--- src/rtl/clause_dispatch_buffer.sv ---
// clause_dispatch_buffer: distributes the serial clause-node stream into per-engine show-ahead FIFOs
// and latches per-engine dummy pointers, with sequential or round-robin engine selection.
module clause_dispatch_buffer #(
  parameter int NUM_ENG = 4,
  parameter int NODE_W  = 64,
  parameter int PTR_W   = 16,
  parameter int DEPTH   = 8,
  parameter int MODE_RR = 0,
  localparam int EW = (NUM_ENG > 1) ? $clog2(NUM_ENG) : 1
) (
  input  logic                       clk,
  input  logic                       rst_n,
  input  logic                       restart,
  input  logic [NODE_W-1:0]          node_in,
  input  logic                       node_in_valid,
  output logic                       node_in_ready,
  input  logic [PTR_W-1:0]           ptr_in,
  input  logic                       ptr_in_valid,
  input  logic                       change_eng,
  output logic [NUM_ENG*NODE_W-1:0]  node_out,
  output logic [NUM_ENG-1:0]         node_out_valid,
  input  logic [NUM_ENG-1:0]         node_out_ready,
  output logic [NUM_ENG*PTR_W-1:0]   ptr_out,
  output logic [NUM_ENG-1:0]         ptr_valid_out,
  output logic [EW-1:0]              cur_eng,
  output logic                       load_done,
  output logic                       overflow_err
);
  localparam int AW = $clog2(DEPTH);
  localparam int CW = $clog2(DEPTH + 1);
  typedef enum logic {LOAD, DONE} state_t;
  state_t state;
  logic [EW-1:0] tgt, nxt;
  logic [NUM_ENG-1:0] full;
  logic push, last;
  assign node_in_ready = (state == LOAD) & ~full[tgt];
  assign push = node_in_valid & node_in_ready & ~restart;
  assign last = tgt == EW'(NUM_ENG - 1);
  assign nxt = last ? '0 : tgt + 1'b1;
  assign cur_eng = tgt;
  always_ff @(posedge clk or negedge rst_n) begin
    if (!rst_n) begin
      state <= LOAD;
      tgt <= '0;
      load_done <= 1'b0;
      overflow_err <= 1'b0;
    end else if (restart) begin
      state <= LOAD;
      tgt <= '0;
      load_done <= 1'b0;
      overflow_err <= 1'b0;
    end else if (state == LOAD) begin
      if (MODE_RR != 0) begin
        if (push) tgt <= nxt;
        if (change_eng) begin
          state <= DONE;
          load_done <= 1'b1;
        end
      end else if (change_eng) begin
        if (last) begin
          state <= DONE;
          load_done <= 1'b1;
        end else tgt <= nxt;
      end
    end else if (change_eng) overflow_err <= 1'b1;
  end
  for (genvar i = 0; i < NUM_ENG; i++) begin : g_eng
    logic [NODE_W-1:0] mem [DEPTH];
    logic [AW-1:0] rd, wr;
    logic [CW-1:0] cnt;
    logic [PTR_W-1:0] ptr;
    logic pv, sel, wr_en, rd_en;
    assign sel = tgt == EW'(i);
    assign wr_en = push & sel;
    assign rd_en = node_out_valid[i] & node_out_ready[i];
    assign full[i] = cnt == CW'(DEPTH);
    assign node_out_valid[i] = cnt != '0;
    assign node_out[i*NODE_W +: NODE_W] = mem[rd];
    assign ptr_out[i*PTR_W +: PTR_W] = ptr;
    assign ptr_valid_out[i] = pv;
    // storage carries no reset: contents are ignored while the count is zero
    always_ff @(posedge clk) if (wr_en) mem[wr] <= node_in;
    always_ff @(posedge clk or negedge rst_n) begin
      if (!rst_n) begin
        rd <= '0;
        wr <= '0;
        cnt <= '0;
        ptr <= '0;
        pv <= 1'b0;
      end else if (restart) begin
        rd <= '0;
        wr <= '0;
        cnt <= '0;
        ptr <= '0;
        pv <= 1'b0;
      end else begin
        if (wr_en) wr <= wr + 1'b1;
        if (rd_en) rd <= rd + 1'b1;
        cnt <= cnt + CW'(wr_en) - CW'(rd_en);
        if (ptr_in_valid & sel) begin
          ptr <= ptr_in;
          pv <= 1'b1;
        end
      end
    end
  end
endmodule

--- config.mk ---
export PLATFORM = ihp-sg13g2
export DESIGN_NAME = clause_dispatch_buffer
export DESIGN_NICKNAME = d
export VERILOG_FILES = /design/src/rtl/clause_dispatch_buffer.sv
export SDC_FILE = /design/constraint.sdc
export NUM_CORES = 2
export LEC_CHECK = 0
export BUFFER_PORTS_ARGS = -buffer_cell sg13g2_buf_1
export CORE_MARGIN = 20
export CORE_UTILIZATION = 45
export CTS_BUF_LIST = sg13g2_buf_8
export CTS_CLUSTER_DIAMETER = 200
export DETAILED_ROUTE_END_ITERATION = 8
export GPL_ROUTABILITY_DRIVEN = 1
export SLEW_MARGIN = 20
export SYNTH_ARGS = -nofsm -noshare
export SYNTH_HDL_FRONTEND = slang
export SYNTH_SLANG_ARGS = --single-unit
--- constraint.sdc ---
create_clock -name clk -period 4.2 [get_ports clk]
set_input_delay 0.21 -clock clk [delete_from_list [all_inputs] [get_ports clk]]
set_output_delay 0.21 -clock clk [all_outputs]
set_load 0.005 [all_outputs]
==> metrics <==
status=finished, violations left; failing checks=max-fanout violations; area used by multi-input combinational logic=65350 sq um; Vias/cell=just under 6; total clock sinks=2161; Num CTS Buffers=353; total track usage=0.09901; Post-CTS Setup Bufs=0; mean area per synthesized cell=29.00 sq um; leading cell types in the layout, fill and taps excluded=2317 x mux2_1, 2161 x dfrbpq_1, 2048 x tiehi; post-layout minimum cycle time=2.872 ns; Syn Inst Count=6184; Seq/Total Area, Yosys=0.5903; Critical Path Fanout Max=8; Layout area overhead=15.51%; Pwr Total=49.03 mW; global-route wire length before repair=517.8 mm; FMAX=348.2 MHz; Ys Warns=1; die width=671.3 microns; Tapcells=0; DPL Wire Length=269.3 mm; Worst-path clk slew=0.03 ns; H-tree depth=6; CTS Buffer Depth=4; Metal3 wire length=173.1 mm; Total Wirelength=between 300 and 400 mm; fin worst setup slack=1.328 ns; die area=450600 sq um; max-fanout violation count=1; skew final=0.02117 ns; DRT antenna net count=0; static leakage=13060 nW; Initial Utilization=0.4531; GR Overflow Total=0; largest net degree at the start of global routing=17; initial antenna violation count=8; TNS Setup=0 ns; Req. time, crit path=3.99 ns; worst slew pin tran=1.059 ns; DR vias=roughly 55000; CTS tree=built; unrepaired setup endpoints after global routing=no; Netlist cell types=31; vias in the first global route=roughly 62000; Starting DRT DRC Count=2083; CP Capture Type=primary output; I/O pin total=approximately 420; number of core rows=166; Slew HR=0.5778; Routed Metal2 length=179.1 mm; Final Max Slew Viols=0; wire length per cell=about 38 microns; Max Cap Viol=0; Die Y=671.3 microns; pwr/cell area=236.7 nW/um^2; Seq cells post-synth=2161; DR WL Metal4=~2.9 mm; Worst-Skew Late Latency=0.54 ns; fin crit share=0.6838; fill count=slightly above 20000; commonest non-fill, non-tap cell in the layout=mux2_1; Hold WC Path Type=in2reg; Mapped Area=179300 sq um; Setup WS pre-CTS=around 1.3 ns; Final nets=9345; DRT Pass-1 Iters=5; post_cts resized=0; Max rail drop VDD=just over 3000 uV; Worst Setup Path Type=reg2out; CP arrival=2.66 ns; Port Buffer Count=422; core area=395800 sq um; root buf cell=buf_8; proportion of layout cells with a drive suffix above 1=0.05503; gpl congestion=0.5370; drt drc=0; Fin Hold WS=0.2594 ns; crit start category=flip-flop; Top Layer Used=Metal5; endpoints failing hold=0; Final setup viols=0; Sequential Area=105900 sq um
what timing repair did:
item,4_1_cts,5_1_grt
endpoints found under the setup margin,0,0
endpoints found under the hold margin,441,0
hold buffers,92,0
layout make-up:
class | count | area share
Clock buffer | 401 | 0.04566
Timing Repair Buffer | 1426 | 0.05532
Tie cell | 2048 | 0.07175
Inverter | 20 | 0.0005255
Antenna cell | 2 | 0.00005255
Multi-Input combinational cell | 3245 | 0.3155
Sequential cell | 2161 | 0.5110
Clock inverter | 3 | 0.0001927
worst paths after layout:
kind	end	slack (ns)	depth (start not counted)	start
min in group asynchronous	g_eng[2].ptr[7]	0.39	2	rst_n
worst max register to register	g_eng[2].mem[3][51]	1.36	8	cur_eng[1]
worst min-delay path	g_eng[3].mem[7][39]	0.26	3	node_in[39]
max in group asynchronous	g_eng[2].rd[0]	2.78	6	rst_n
worst min register to register	g_eng[1].pv	0.30	2	g_eng[1].pv
worst max-delay path	node_out[136]	1.33	7	g_eng[2].rd[0]
layer usage:
metal / vias up / track usage
Metal1: 28940 / -
Metal2: 25660 / 0.2215
Metal3: 341 / 0.1772
Metal4: 4 / 0.0006945
Metal5: - / 0
kinds of logic (layout without fill, tap and decap cells):
logic type,Yosys count,count (layout),synth area share
other,1,2050,0.00004047
AND/OR/NAND/NOR,304,304,0.01467
XOR/XNOR,28,28,0.002266
multiplexers,2829,2829,0.3432
AO/OA/AOI/OAI,84,84,0.004249
flip-flops,2161,2161,0.5903
buffers and inverters,777,1850,0.04527
stage by stage:
stage | area (sq um) | cells | utilization
detailed placement | 196100 | 8808 | 0.4956
global route | 207100 | 9304 | 0.5234
CTS | 207100 | 9304 | 0.5234
finish | 207200 | 9306 | 0.5234
global placement | 196100 | 8808 | 0.4956
floorplan | 194200 | 8231 | -
report_power, final:
group | internal [mW] | switching, mW
Combinational | 3.86 | 2.86
Clock | 7.04 | 5.46
Sequential | 29.3 | 0.461
Total | 40.2 | 8.78
critical path: stages (launching register included):
cell      delay (ns)
dfrbpq_1        0.49
buf_2           0.28
buf_1           0.31
buf_1           0.30
buf_1           0.28
mux4_1          0.20
mux2_1          0.17
buf_1           0.10
Yosys cell counts, drive strengths merged:
library cell     n  area [sq um]
mux2          2317         42040
dfrbpq        2161        105900
buf            757          8011
mux4           512         19510
nand2          151          1096
a21oi           79         716.7
nor2            54         402.8
inv             20         108.9
nand3           20         181.4
xnor2           20         290.3
nor2b           17         154.2
nor4            17         304.8
nand4           10         108.9
nor3            10         112.5
and2             8         72.58
xor2             8         116.1
and3             5         63.50
o21ai            5         45.36
or2              4         36.29
nand2b           3         27.22
and4             2         29.03
or4              2         29.03
nand3b           1         12.70
tiehi            1         7.258
state kept, by name, summed over array words and instances (netlist names):
register	count
overflow_err	1
g_eng.rd	12
load_done	1
g_eng.ptr	64
g_eng.mem	2048
cur_eng	2
g_eng.wr	12
g_eng.pv	4
g_eng.cnt	16
state	1
(Power assumes the default switching activity.)
